--- src/rtl/bcd2bin.sv ---
// bcd2bin -- multi-cycle BCD-to-binary converter (reverse double-dabble).
//
// Accepts DIGITS packed BCD digits and returns the unsigned binary value.
// Each SHIFT cycle moves the {bcd, bin} register pair one bit to the right.
// After that move, every BCD nibble that reads >= 8 has 3 subtracted.
// A conversion takes 4*DIGITS shift cycles plus one FINISH cycle.
// The start/done handshake mirrors bin2BCD, so the two can be chained.
//
// Ports
//   clk      in   1      rising-edge clock
//   rst      in   1      synchronous active-high reset; aborts a running conversion
//   start    in   1      conversion request, sampled only while idle
//   dig1000  in   4      thousands digit
//   dig100   in   4      hundreds digit
//   dig10    in   4      tens digit
//   dig1     in   4      units digit
//   bin      out  BIN_W  result, held until the next completion
//   busy     out  1      high while shifting
//   done     out  1      one-cycle pulse when bin/err are updated
//   err      out  1      last accepted request contained a digit > 9
module bcd2bin #(
  parameter int DIGITS = 4,
  parameter int BIN_W  = 16
) (
  input  logic             clk,
  input  logic             rst,
  input  logic             start,
  input  logic [3:0]       dig1000,
  input  logic [3:0]       dig100,
  input  logic [3:0]       dig10,
  input  logic [3:0]       dig1,
  output logic [BIN_W-1:0] bin,
  output logic             busy,
  output logic             done,
  output logic             err
);

  localparam int SR_W  = 4 * DIGITS;
  localparam int CNT_W = $clog2(SR_W) + 1;
  localparam logic [CNT_W-1:0] LAST_CNT = CNT_W'(SR_W - 1);

  typedef enum logic [1:0] {S_IDLE, S_SHIFT, S_FINISH} state_t;

  state_t              r_state;
  state_t              w_state_nxt;
  logic [SR_W-1:0]     r_bcd_sr;
  logic [SR_W-1:0]     r_bin_sr;
  logic [CNT_W-1:0]    r_cnt;
  logic [BIN_W-1:0]    r_bin;
  logic                r_busy;
  logic                r_done;
  logic                r_err;

  logic [3:0]          w_dig [4];
  logic [SR_W-1:0]     w_bcd_in;
  logic                w_bad;
  logic [2*SR_W-1:0]   w_step;
  logic                w_load;
  logic                w_reject;
  logic                w_shift;
  logic                w_last;
  logic                w_finish;

  // One reverse double-dabble iteration: shift right, then pull every
  // nibble that crossed into the 8..15 range back down by 3.
  function automatic logic [2*SR_W-1:0] dabble_step(input logic [2*SR_W-1:0] v);
    logic [2*SR_W-1:0] s;
    s = v >> 1;
    for (int d = 0; d < DIGITS; d++) begin
      if (s[SR_W + 4*d +: 4] >= 4'd8)
        s[SR_W + 4*d +: 4] = s[SR_W + 4*d +: 4] - 4'd3;
    end
    return s;
  endfunction

  assign w_dig[0] = dig1;
  assign w_dig[1] = dig10;
  assign w_dig[2] = dig100;
  assign w_dig[3] = dig1000;

  // Pack the digit ports into the BCD register image and flag any non-decimal nibble.
  always_comb begin
    w_bcd_in = '0;
    w_bad    = 1'b0;
    for (int i = 0; i < 4; i++) begin
      if (i < DIGITS) begin
        w_bcd_in[4*i +: 4] = w_dig[i];
        if (w_dig[i] > 4'd9) w_bad = 1'b1;
      end
    end
  end

  assign w_step = dabble_step({r_bcd_sr, r_bin_sr});

  // FSM state register
  always_ff @(posedge clk) begin
    if (rst) r_state <= S_IDLE;
    else     r_state <= w_state_nxt;
  end

  // FSM next-state logic; a rejected request completes in IDLE without shifting
  always_comb begin
    w_state_nxt = r_state;
    case (r_state)
      S_IDLE:   if (start && !w_bad) w_state_nxt = S_SHIFT;
      S_SHIFT:  if (r_cnt == LAST_CNT) w_state_nxt = S_FINISH;
      S_FINISH: w_state_nxt = S_IDLE;
      default:  w_state_nxt = S_IDLE;
    endcase
  end

  // FSM output decode: datapath strobes
  always_comb begin
    w_load   = 1'b0;
    w_reject = 1'b0;
    w_shift  = 1'b0;
    w_last   = 1'b0;
    w_finish = 1'b0;
    case (r_state)
      S_IDLE: begin
        w_load   = start && !w_bad;
        w_reject = start &&  w_bad;
      end
      S_SHIFT: begin
        w_shift = 1'b1;
        w_last  = (r_cnt == LAST_CNT);
      end
      S_FINISH: w_finish = 1'b1;
      default: ;
    endcase
  end

  // Datapath and registered outputs
  always_ff @(posedge clk) begin
    if (rst) begin
      r_bcd_sr <= '0;
      r_bin_sr <= '0;
      r_cnt    <= '0;
      r_bin    <= '0;
      r_busy   <= 1'b0;
      r_done   <= 1'b0;
      r_err    <= 1'b0;
    end else begin
      r_done <= 1'b0;
      if (w_reject) begin
        r_bin  <= '0;
        r_err  <= 1'b1;
        r_done <= 1'b1;
      end
      if (w_load) begin
        r_err    <= 1'b0;
        r_bcd_sr <= w_bcd_in;
        r_bin_sr <= '0;
        r_cnt    <= '0;
        r_busy   <= 1'b1;
      end
      if (w_shift) begin
        {r_bcd_sr, r_bin_sr} <= w_step;
        r_cnt                <= r_cnt + 1'b1;
        // busy covers exactly the shift cycles, so it drops on entry to FINISH
        if (w_last) r_busy <= 1'b0;
      end
      if (w_finish) begin
        r_bin  <= BIN_W'(r_bin_sr);
        r_done <= 1'b1;
        r_busy <= 1'b0;
      end
    end
  end

  assign bin  = r_bin;
  assign busy = r_busy;
  assign done = r_done;
  assign err  = r_err;

endmodule
--- config.mk ---
export PLATFORM = asap7
export DESIGN_NAME = bcd2bin
export DESIGN_NICKNAME = d
export VERILOG_FILES = /design/src/rtl/bcd2bin.sv
export SDC_FILE = /design/constraint.sdc
export NUM_CORES = 1
export LEC_CHECK = 0
export BUFFER_PORTS_ARGS = -buffer_cell BUFx3_ASAP7_75t_R
export CORE_MARGIN = 1.5
export CORE_UTILIZATION = 58
export CORNER = TC
export CTS_CLUSTER_DIAMETER = 15
export DETAILED_ROUTE_END_ITERATION = 12
export GPL_TIMING_DRIVEN = 1
export PLACE_DENSITY = 0.81
export RECOVER_POWER = 100
export SETUP_SLACK_MARGIN = 5.0
export SLEW_MARGIN = 20
export SYNTH_ARGS = -nofsm -noshare
export SYNTH_HDL_FRONTEND = slang
export SYNTH_SLANG_ARGS = --single-unit
export TNS_END_PERCENT = 20
--- constraint.sdc ---
# times in ps, capacitances in fF
create_clock -name clk -period 321 [get_ports clk]
set_clock_uncertainty 20 [all_clocks]
set_input_delay 32.1 -clock clk [delete_from_list [all_inputs] [get_ports clk]]
set_output_delay 32.1 -clock clk [all_outputs]
set_load 2 [all_outputs]
==> results of run 1 <==
-- cell usage after synthesis --
master	instances	area, µm²
DFFHQNx1	58	16.9
INVx1	42	1.84
AO32x1	20	2.33
NOR2x1	20	1.75
OA21x2	20	2.04
BUFx2	17	1.24
AND3x1	16	1.40
OAI22x1	16	2.33
OR3x1	12	1.05
AND4x1	10	1.02
AO21x1	9	0.787
OAI21x1	9	1.05
OA211x2	7	0.816
AOI211x1	5	0.875
AOI21x1	5	0.583
AO221x1	3	0.437
BUFx3	3	0.262
NAND2x1	3	0.262
OR4x1	3	0.306
BUFx6f	2	0.292
OR2x2	2	0.175
XNOR2x2	2	0.321
XOR2x2	2	0.321
AND2x2	1	0.0875
AND2x4	1	0.146
AND5x1	1	0.117
AOI221x1	1	0.204
NAND2x2	1	0.146
NAND3x1	1	0.160
OA22x2	1	0.146
OR5x1	1	0.117
-- worst max-delay path, delay by kind of cell (launching register included) --
kind	cells	cell delay, ps
flops	1	62
compound gates	1	32
buf+inv	3	111
simple gates	2	58
-- where the power goes --
part	total (W)	switching [W]	internal, W
clock	0.000143	0.0000792	0.0000640
sequential	0.000227	0.00000627	0.000220
combinational	0.0000573	0.0000288	0.0000285
total	0.000427	0.000114	0.000313
-- sequential cells by signal, indices dropped and copies added (netlist names) --
name / cells
bin: 16
r_bcd_sr: 16
r_bin_sr: 16
r_cnt: 5
r_state: 2
busy: 1
done: 1
err: 1
-- per-layer routing --
layer,global-route usage [%],routed length (µm),vias up
M1,-,-,1162
M2,16.7,285,1543
M3,13.4,337,203
M4,2.57,74,42
M5,3.39,41,0
M6,0,0,0
M7,0,0,-
-- cell families (layout without fill, tap and decap cells) --
family	Yosys count	in the layout	share of synthesized area (%)
compound gates	96	96	29.4
buf+inv	64	122	9.18
flops	58	58	42.8
xor+xnor	4	4	1.62
simple gates	72	72	17.0
-- through the flow --
step | power [W] | instance area (µm²)
3_3_place_gp | 0.000289 | 43.6
6_report | 0.000427 | 46.0
3_5_place_dp | 0.000289 | 43.6
2_1_floorplan | 0.000279 | 39.5
5_1_grt | 0.000438 | 46.0
4_1_cts | 0.000427 | 46.2
-- area by class of cell --
cell class,instances,area [µm²],share of cell area (%)
repair buffers,65,5.13,11.1
clock inverters,3,0.248,0.538
well taps,60,1.75,3.80
inverters,42,1.84,3.99
clock buffers,12,1.18,2.56
flip-flops and latches,58,16.9,36.7
multi-input cells,172,19.0,41.2
-- how the worst max path moves through the flow --
stage,from,endpoint,slack [ps]
after floorplan,r_state[0],bin[10],53
after global placement,dig100[1],r_bcd_sr[15],32
after detailed placement,dig100[1],r_bcd_sr[15],30
after CTS,r_state[1],r_bcd_sr[13],19
after global routing,r_state[0],r_bin_sr[14],9
final,r_state[0],r_bin_sr[3],17
==> qor.yml, run 1 <==
grt_max_degree: 29
slew-limit-headroom_pct: 44.9
clk_latency_ps: 62
antennaDiodeCount: 0
synthCells: 294
cts-root-buf: "BUFx2"
reg2reg_to: "r_bin_sr[3]"
hpwlAfterDp_um: 502
numCtsBuffers: 9
ctsHoldBuffers: 16
start_kind: "flop"
reg2reg_slack_ps: 17
path_class: "reg2reg"
drt-wirelength-per-cell_um: 1.79
finalSetupTns_ps: 0
io_buffer_count: 37
dieArea_um2: 127
grt_pass1_vias: 2693
grt_overflow_total: 0
grt_pass1_wl_um: 1200
num_rows: 30
r2r-start: "r_state[0]"
synth_nets: 313
finalSetupViolCount: 0
drtIter0Drc: 138
maxCapViolCount: 0
fin_crit_sh_pct: 94.7
fmax_mhz: 3290
drc: 0
postCtsSetupBuffers: 0
synth-seq-cells: 58
ys.warnings.count: 1
final_common_cell: "DFFHQNx1"
hold_end: "r_bcd_sr[10]"
cp_data_required_time_ps: 349
rsz0062_at_grt: "no"
cts_resized: 0
num_vias: 2950
whs_ps: 5.78
cts_tree: "built"
firstDrtPassIters: 4
io_pins: 38
htree_levels: 3
postSynthAreaPerCell_um2: 0.134
worstMarginPinSlew_ps: 176
period_minus_slack_ps: 304
cpPeakStageDelay_ps: 62
powerDensity_nw_per_um2: 9280
drv_slew: 0
grtUsageTotal_pct: 7.33
final_cells: 412
final_cell_mix: "DFFHQNx1, BUFx2, INVx1"
pre_cts_ws_ps: 30.5
n_fill_cell: 367
worstSetupEndpointType: "flop"
slowest_stage: "DFFHQNx1"
holdPathStages: 4
clock-sinks: 58
reg2reg_depth: 6
clk_pin_slew_ps: 34
outcome: "completed"
path_max_fanout: 22
clock_path_buffers: 2
hold_path.startpoint: "dig100[2]"
coreArea_um2: 66.5
gp_congestion: 0.550
final_util_pct: 69.3
drt_wl_total_um: 739
cellLeakagePower_nw: 39.9
die_w_um: 11.3
dp.cells: 379
start_util_pct: 59.5
antenna_left: 0
drive_above_1_share_pct: 33.2
worstPathCellList: "BUFx2 -> INVx1 -> NAND2x1 -> BUFx3 -> AND2x4 -> AO32x1"
hold_viol_final: 0
layout_setup_ws_ps: 16.9
ys_types: 31
vdd_drop_max_uv: 2360
vias_per_cell: 7.16
syn_area_um2: 39.5
worstPathArrival_ps: 332
syn2layout_area_growth_pct: 16.5
die_y_um: 11.3
holdCritPathClass: "in2reg"
yosysSeqAreaShare_pct: 42.8
final_nets: 367
Power figures use the tool's default switching activity.
==> run 2, diff against run 1 <==
--- a/config.mk
+++ b/config.mk
@@ -12,6 +12,7 @@
 export CTS_CLUSTER_DIAMETER = 15
 export DETAILED_ROUTE_END_ITERATION = 12
 export GPL_TIMING_DRIVEN = 1
+export MAX_ROUTING_LAYER = M5
 export PLACE_DENSITY = 0.81
 export RECOVER_POWER = 100
 export SETUP_SLACK_MARGIN = 5.0
@@ -19,4 +20,3 @@
 export SYNTH_ARGS = -nofsm -noshare
 export SYNTH_HDL_FRONTEND = slang
 export SYNTH_SLANG_ARGS = --single-unit
-export TNS_END_PERCENT = 20
==> qor.yml, run 2 (synthesis results as in run 1) <==
cp-startpoint: "r_state[1]"  # was r_state[0]
reg2reg_slack_ps: 25  # was 17 ps
grt_pass1_vias: 2624  # was 2,693
syn2layout_area_growth_pct: 16.7  # was 16.5%
cp.depth: 5  # was 6
final_cell_mix: "DFFHQNx1, BUFx2, INVx1"  # unchanged
powerDensity_nw_per_um2: 9660  # was 9280 nW/µm²
cp_top_family: "simple AND/OR/NAND/NOR gates"  # was buffers and inverters
gp_congestion: 0.589  # was 0.550
drt_wl_total_um: 732  # was 739 µm
dpl_cell_area_um2: 43.6  # unchanged
postCtsSetupBuffers: 0  # unchanged
drt-wirelength-per-cell_um: 1.79  # about the same
dieArea_um2: 127  # unchanged
r2r-start: "r_state[1]"  # was r_state[0]
cpPeakStageDelay_ps: 87  # was 62 ps
slew-limit-headroom_pct: 45.4  # was 44.9%
firstDrtPassIters: 4  # unchanged
final_common_cell: "DFFHQNx1"  # unchanged
path_max_fanout: 12  # was 22
finalSetupTns_ps: 0  # unchanged
hold_viol_final: 0  # unchanged
hold_end: "r_bcd_sr[15]"  # was r_bcd_sr[10]
rsz0062_at_grt: "no"  # unchanged
finalSetupViolCount: 0  # unchanged
antennaDiodeCount: 0  # unchanged
io_pins: 38  # unchanged
holdCritPathClass: "in2reg"  # unchanged
final_nets: 365  # was 367
worstPathCellList: "NAND3x1 -> OR5x1 -> BUFx2 -> NAND2x1 -> AND4x1"  # was BUFx2 -> INVx1 -> NAND2x1 -> BUFx3 -> AND2x4 -> AO32x1
slowest_stage: "OR5x1"  # was DFFHQNx1
antenna_left: 0  # unchanged
cp_data_required_time_ps: 350  # was 349 ps
start_util_pct: 59.5  # unchanged
clock_path_buffers: 2  # unchanged
coreArea_um2: 66.5  # unchanged
n_fill_cell: 346  # was 367
drive_above_1_share_pct: 32.9  # was 33.2%
cts-root-buf: "BUFx2"  # unchanged
grt_pass1_wl_um: 1210  # was 1200 µm
num_vias: 2897  # was 2,950
reg2reg_to: "r_bcd_sr[15]"  # was r_bin_sr[3]
reg2reg_depth: 5  # was 6
drv_slew: 0  # unchanged
clk_latency_ps: 61  # was 62 ps
path_class: "reg2reg"  # unchanged
drc: 0  # unchanged
vias_per_cell: 7.07  # was 7.16
num_rows: 30  # unchanged
numCtsBuffers: 9  # unchanged
cts_tree: "built"  # unchanged
io_buffer_count: 37  # unchanged
final_util_pct: 69.4  # was 69.3%
grt_overflow_total: 0  # unchanged
holdPathStages: 4  # unchanged
cellLeakagePower_nw: 40.2  # was 39.9 nW
stdcell_area_um2: 46.1  # was 46.0 µm²
drtIter0Drc: 79  # was 138
grtUsageTotal_pct: 9.57  # was 7.33%
htree_levels: 3  # unchanged
worstSetupEndpointType: "flop"  # unchanged
outcome: "completed"  # unchanged
fmax_mhz: 3370  # was 3290 MHz
worstMarginPinSlew_ps: 175  # was 176 ps
worstPathArrival_ps: 325  # was 332 ps
cp.buffers_inverters: 1  # was 3
die_y_um: 11.3  # unchanged
grt_max_degree: 29  # unchanged
clk_pin_slew_ps: 31  # was 34 ps
clock-sinks: 58  # unchanged
fin_crit_sh_pct: 92.3  # was 94.7%
period_minus_slack_ps: 296  # was 304 ps
hpwlAfterDp_um: 506  # was 502 µm
hold_path.startpoint: "dig1000[3]"  # was dig100[2]
start_kind: "flop"  # unchanged
vdd_drop_max_uv: 2480  # was 2360 µV
maxCapViolCount: 0  # unchanged
die_w_um: 11.3  # unchanged
cts_resized: 0  # unchanged
==> run 2: cell types whose count changed in the layout (fill, tap and decap cells not counted), sizes merged <==
| cell | change |
|---|---|
| BUF | -1 |
| INV | -1 |
==> run 2: area by class of cell <==
class                      count  area (µm²)  area share, %
timing repair buffer          63        4.99           10.8
clock buffer                  13        1.47           3.19
sequential                    58        16.9           36.7
tap                           60        1.75           3.79
multi-input combinational    172        19.0           41.2
inverter                      42        1.84           3.98
clock inverter                 2       0.175          0.379
==> run 2: worst max path at each step <==
stage	end	slack [ps]
final	r_bcd_sr[15]	25
after global routing	r_bcd_sr[15]	13
after CTS	r_bcd_sr[15]	31
after detailed placement	r_bcd_sr[15]	31
after global placement	r_bcd_sr[15]	32
after floorplan	bin[10]	53
==> run 2: through the flow <==
stage               std cells  setup slack, ps  power [W]  hold slack [ps]
finish                    410             24.6   0.000446             4.46
global route              410             12.9   0.000456            0.801
floorplan                 294             52.7   0.000279             31.1
global placement          379             32.1   0.000289             31.8
CTS                       410             31.3   0.000447             3.17
detailed placement        379             30.7   0.000290             32.3
==> run 2: metal layers <==
metal | up-vias | track usage [%] | wire, µm
M1 | 1158 | - | -
M2 | 1527 | 17.6 | 294
M3 | 174 | 13.1 | 336
M4 | 38 | 2.22 | 68
M5 | 0 | 3.25 | 33
M6 | 0 | - | 0
M7 | - | - | 0
==> run 2: power by group <==
part / total [W] / switching, W / internal [W] / leakage (nW)
clock network: 0.000162 / 0.0000789 / 0.0000830 / 2.05
registers: 0.000227 / 0.00000626 / 0.000220 / 12.8
logic: 0.0000569 / 0.0000288 / 0.0000281 / 25.3
total: 0.000446 / 0.000114 / 0.000332 / 40.2
==> run 2: worst reg2reg max path, stage delays in order, from the launching register on <==
cell and delay (ps):
DFFHQNx1 64, NAND3x1 14, OR5x1 87, BUFx2 52
NAND2x1 16, AND4x1 31
==> run 2: what timing repair did <==
item,CTS,global route
setup endpoints to repair,0,0
endpoints found under the hold margin,17,0
hold buffers,16,0
==> run 3, diff against run 2 <==
--- a/config.mk
+++ b/config.mk
@@ -5,15 +5,14 @@
 export SDC_FILE = /design/constraint.sdc
 export NUM_CORES = 1
 export LEC_CHECK = 0
-export BUFFER_PORTS_ARGS = -buffer_cell BUFx3_ASAP7_75t_R
-export CORE_MARGIN = 1.5
-export CORE_UTILIZATION = 58
+export CORE_UTILIZATION = 62
 export CORNER = TC
 export CTS_CLUSTER_DIAMETER = 15
 export DETAILED_ROUTE_END_ITERATION = 12
+export DONT_BUFFER_PORTS = 1
 export GPL_TIMING_DRIVEN = 1
 export MAX_ROUTING_LAYER = M5
-export PLACE_DENSITY = 0.81
+export PLACE_DENSITY = 0.8
 export RECOVER_POWER = 100
 export SETUP_SLACK_MARGIN = 5.0
 export SLEW_MARGIN = 20
==> qor.yml, run 3 (synthesis results as in run 1) <==
outcome: "completed"  # unchanged
cp_common_cell: "BUFx2"
final_common_cell: "DFFHQNx1"  # unchanged
path_max_fanout: 23  # was 12
hpwlAfterDp_um: 476  # was 506 µm
period_minus_slack_ps: 310  # was 296 ps
cp_top_family: "simple AND/OR/NAND/NOR gates"  # unchanged
vdd_drop_max_uv: 3290  # was 2480 µV
syn2layout_area_growth_pct: 14.0  # was 16.7%
crit_path_end: "r_bcd_sr[4]"  # was r_bcd_sr[15]
clk_latency_ps: 62  # was 61 ps
final_nets: 350  # was 365
powerDensity_nw_per_um2: 10700  # was 9660 nW/µm²
vias_per_cell: 7.36  # was 7.07
io_pins: 38  # unchanged
io_buffer_count: 0  # was 37
rsz0062_at_grt: "no"  # unchanged
dieArea_um2: 99.7  # was 127 µm²
holdCritPathClass: "in2reg"  # unchanged
slowest_stage: "DFFHQNx1"  # was OR5x1
fin_crit_sh_pct: 96.6  # was 92.3%
finalSetupViolCount: 0  # unchanged
grt_overflow_total: 0  # unchanged
worstSetupEndpointType: "flop"  # unchanged
layout_setup_ws_ps: 11.0  # was 24.6 ps
reg2reg_depth: 6  # was 5
postCtsSetupBuffers: 0  # unchanged
gp_congestion: 0.589  # about the same
worstPathArrival_ps: 348  # was 325 ps
grt_pass1_wl_um: 1230  # was 1210 µm
drt-wirelength-per-cell_um: 1.92  # was 1.79 µm
cp-startpoint: "r_state[0]"  # was r_state[1]
hold_viol_final: 0  # unchanged
worstMarginPinSlew_ps: 177  # was 175 ps
htree_levels: 3  # unchanged
clk_pin_slew_ps: 31  # about the same
dp.cells: 341  # was 379
final_cell_mix: "DFFHQNx1, BUFx2, INVx1"  # unchanged
cp.depth: 6  # was 5
die_y_um: 9.98  # was 11.3 µm
maxCapViolCount: 0  # unchanged
cp.buffers_inverters: 3  # was 1
cp_data_required_time_ps: 359  # was 350 ps
grtUsageTotal_pct: 12.6  # was 9.57%
clock_path_buffers: 2  # unchanged
cts_tree: "built"  # unchanged
cts-root-buf: "BUFx2"  # unchanged
die_w_um: 9.98  # was 11.3 µm
worstPathCellList: "INVx1 -> BUFx2 -> AND2x2 -> OR3x1 -> BUFx2 -> OA211x2"  # was NAND3x1 -> OR5x1 -> BUFx2 -> NAND2x1 -> AND4x1
coreArea_um2: 62.2  # was 66.5 µm²
slew-limit-headroom_pct: 44.7  # was 45.4%
reg2reg_slack_ps: 11  # was 25 ps
clock-sinks: 58  # unchanged
numCtsBuffers: 9  # unchanged
reg2reg_to: "r_bcd_sr[4]"  # was r_bcd_sr[15]
fmax_mhz: 3230  # was 3370 MHz
drv_slew: 0  # unchanged
num_rows: 29  # was 30
drt_wl_total_um: 753  # was 732 µm
cellLeakagePower_nw: 38.4  # was 40.2 nW
firstDrtPassIters: 3  # was 4
antennaDiodeCount: 0  # unchanged
path_class: "reg2reg"  # unchanged
start_kind: "flop"  # unchanged
whs_ps: 2.47  # was 4.46 ps
drtIter0Drc: 100  # was 79
drc: 0  # unchanged
start_util_pct: 63.6  # was 59.5%
cpPeakStageDelay_ps: 70  # was 87 ps
r2r-start: "r_state[0]"  # was r_state[1]
drive_above_1_share_pct: 29.6  # was 32.9%
antenna_left: 0  # unchanged
grt_max_degree: 30  # was 29
grt_pass1_vias: 2601  # was 2,624
pre_cts_ws_ps: 41.1  # was 30.7 ps
final_cells: 393  # was 410
num_vias: 2894  # was 2,897
finalSetupTns_ps: 0  # unchanged
[run 3: cell types whose count changed in the layout (fill, tap and decap cells not counted)]
cell,delta
NAND2x1,+1
BUFx4f,+1
BUFx2,+4
AND2x4,-1
BUFx10,-2
BUFx3,-19
BUFx24,+2
AND2x2,+1
INVx5,-1
NAND2x2,-1
[run 3: area by class of cell]
type	count	area, µm²
Sequential cell	58	16.9
Inverter	42	1.84
Clock inverter	1	0.0729
Multi-Input combinational cell	172	18.9
Tap cell	58	1.69
Timing Repair Buffer	48	3.62
Clock buffer	14	2.06
Fill cell	295	17.1
[run 3: worst reg2reg max path, stage by stage, from the launching register on]
cell	delay, ps
DFFHQNx1	70
INVx1	22
BUFx2	38
AND2x2	56
OR3x1	46
BUFx2	19
OA211x2	35
[run 3: how the worst min path moves through the flow]
stage | slack (ps) | startpoint | cells past startpoint | end
2_1_floorplan | 31 | r_bin_sr[0] | 1 | bin[0]
3_3_place_gp | 11 | rst | 1 | r_state[0]
3_5_place_dp | 11 | rst | 1 | r_state[0]
4_1_cts | 0.09 | start | 4 | done
5_1_grt | 0.1 | dig1[1] | 4 | r_bcd_sr[1]
6_report | 2 | dig1[2] | 3 | busy
[run 3: where the power goes]
group          leakage [nW]  internal, W  switching (W)   total, W
registers              12.8     0.000220     0.00000622   0.000227
logic                  22.7    0.0000265      0.0000274  0.0000540
clock network          2.87     0.000122      0.0000810   0.000203
total                  38.4     0.000369       0.000115   0.000484
[run 3: timing repair]
action	CTS	global route
hold buffers	32	5
endpoints found under the hold margin	56	4
resized for setup	0	0
[run 3: layer usage]
layer | track usage (%) | vias to the layer above | wire [µm]
M4 | 3.29 | 32 | 87
M2 | 23.0 | 1536 | 286
M1 | - | 1128 | -
M3 | 17.8 | 198 | 353
M6 | - | 0 | 0
M7 | - | - | 0
M5 | 3.26 | 0 | 26
[run 3: per-stage QoR]
stage | total power (W) | cell area (µm²) | util, %
4_1_cts | 0.000484 | 44.9 | 72.2
3_3_place_gp | 0.000279 | 40.4 | 65.1
2_1_floorplan | 0.000279 | 39.5 | -
3_5_place_dp | 0.000280 | 40.4 | 65.1
5_1_grt | 0.000494 | 45.1 | 72.5
6_report | 0.000484 | 45.1 | 72.5
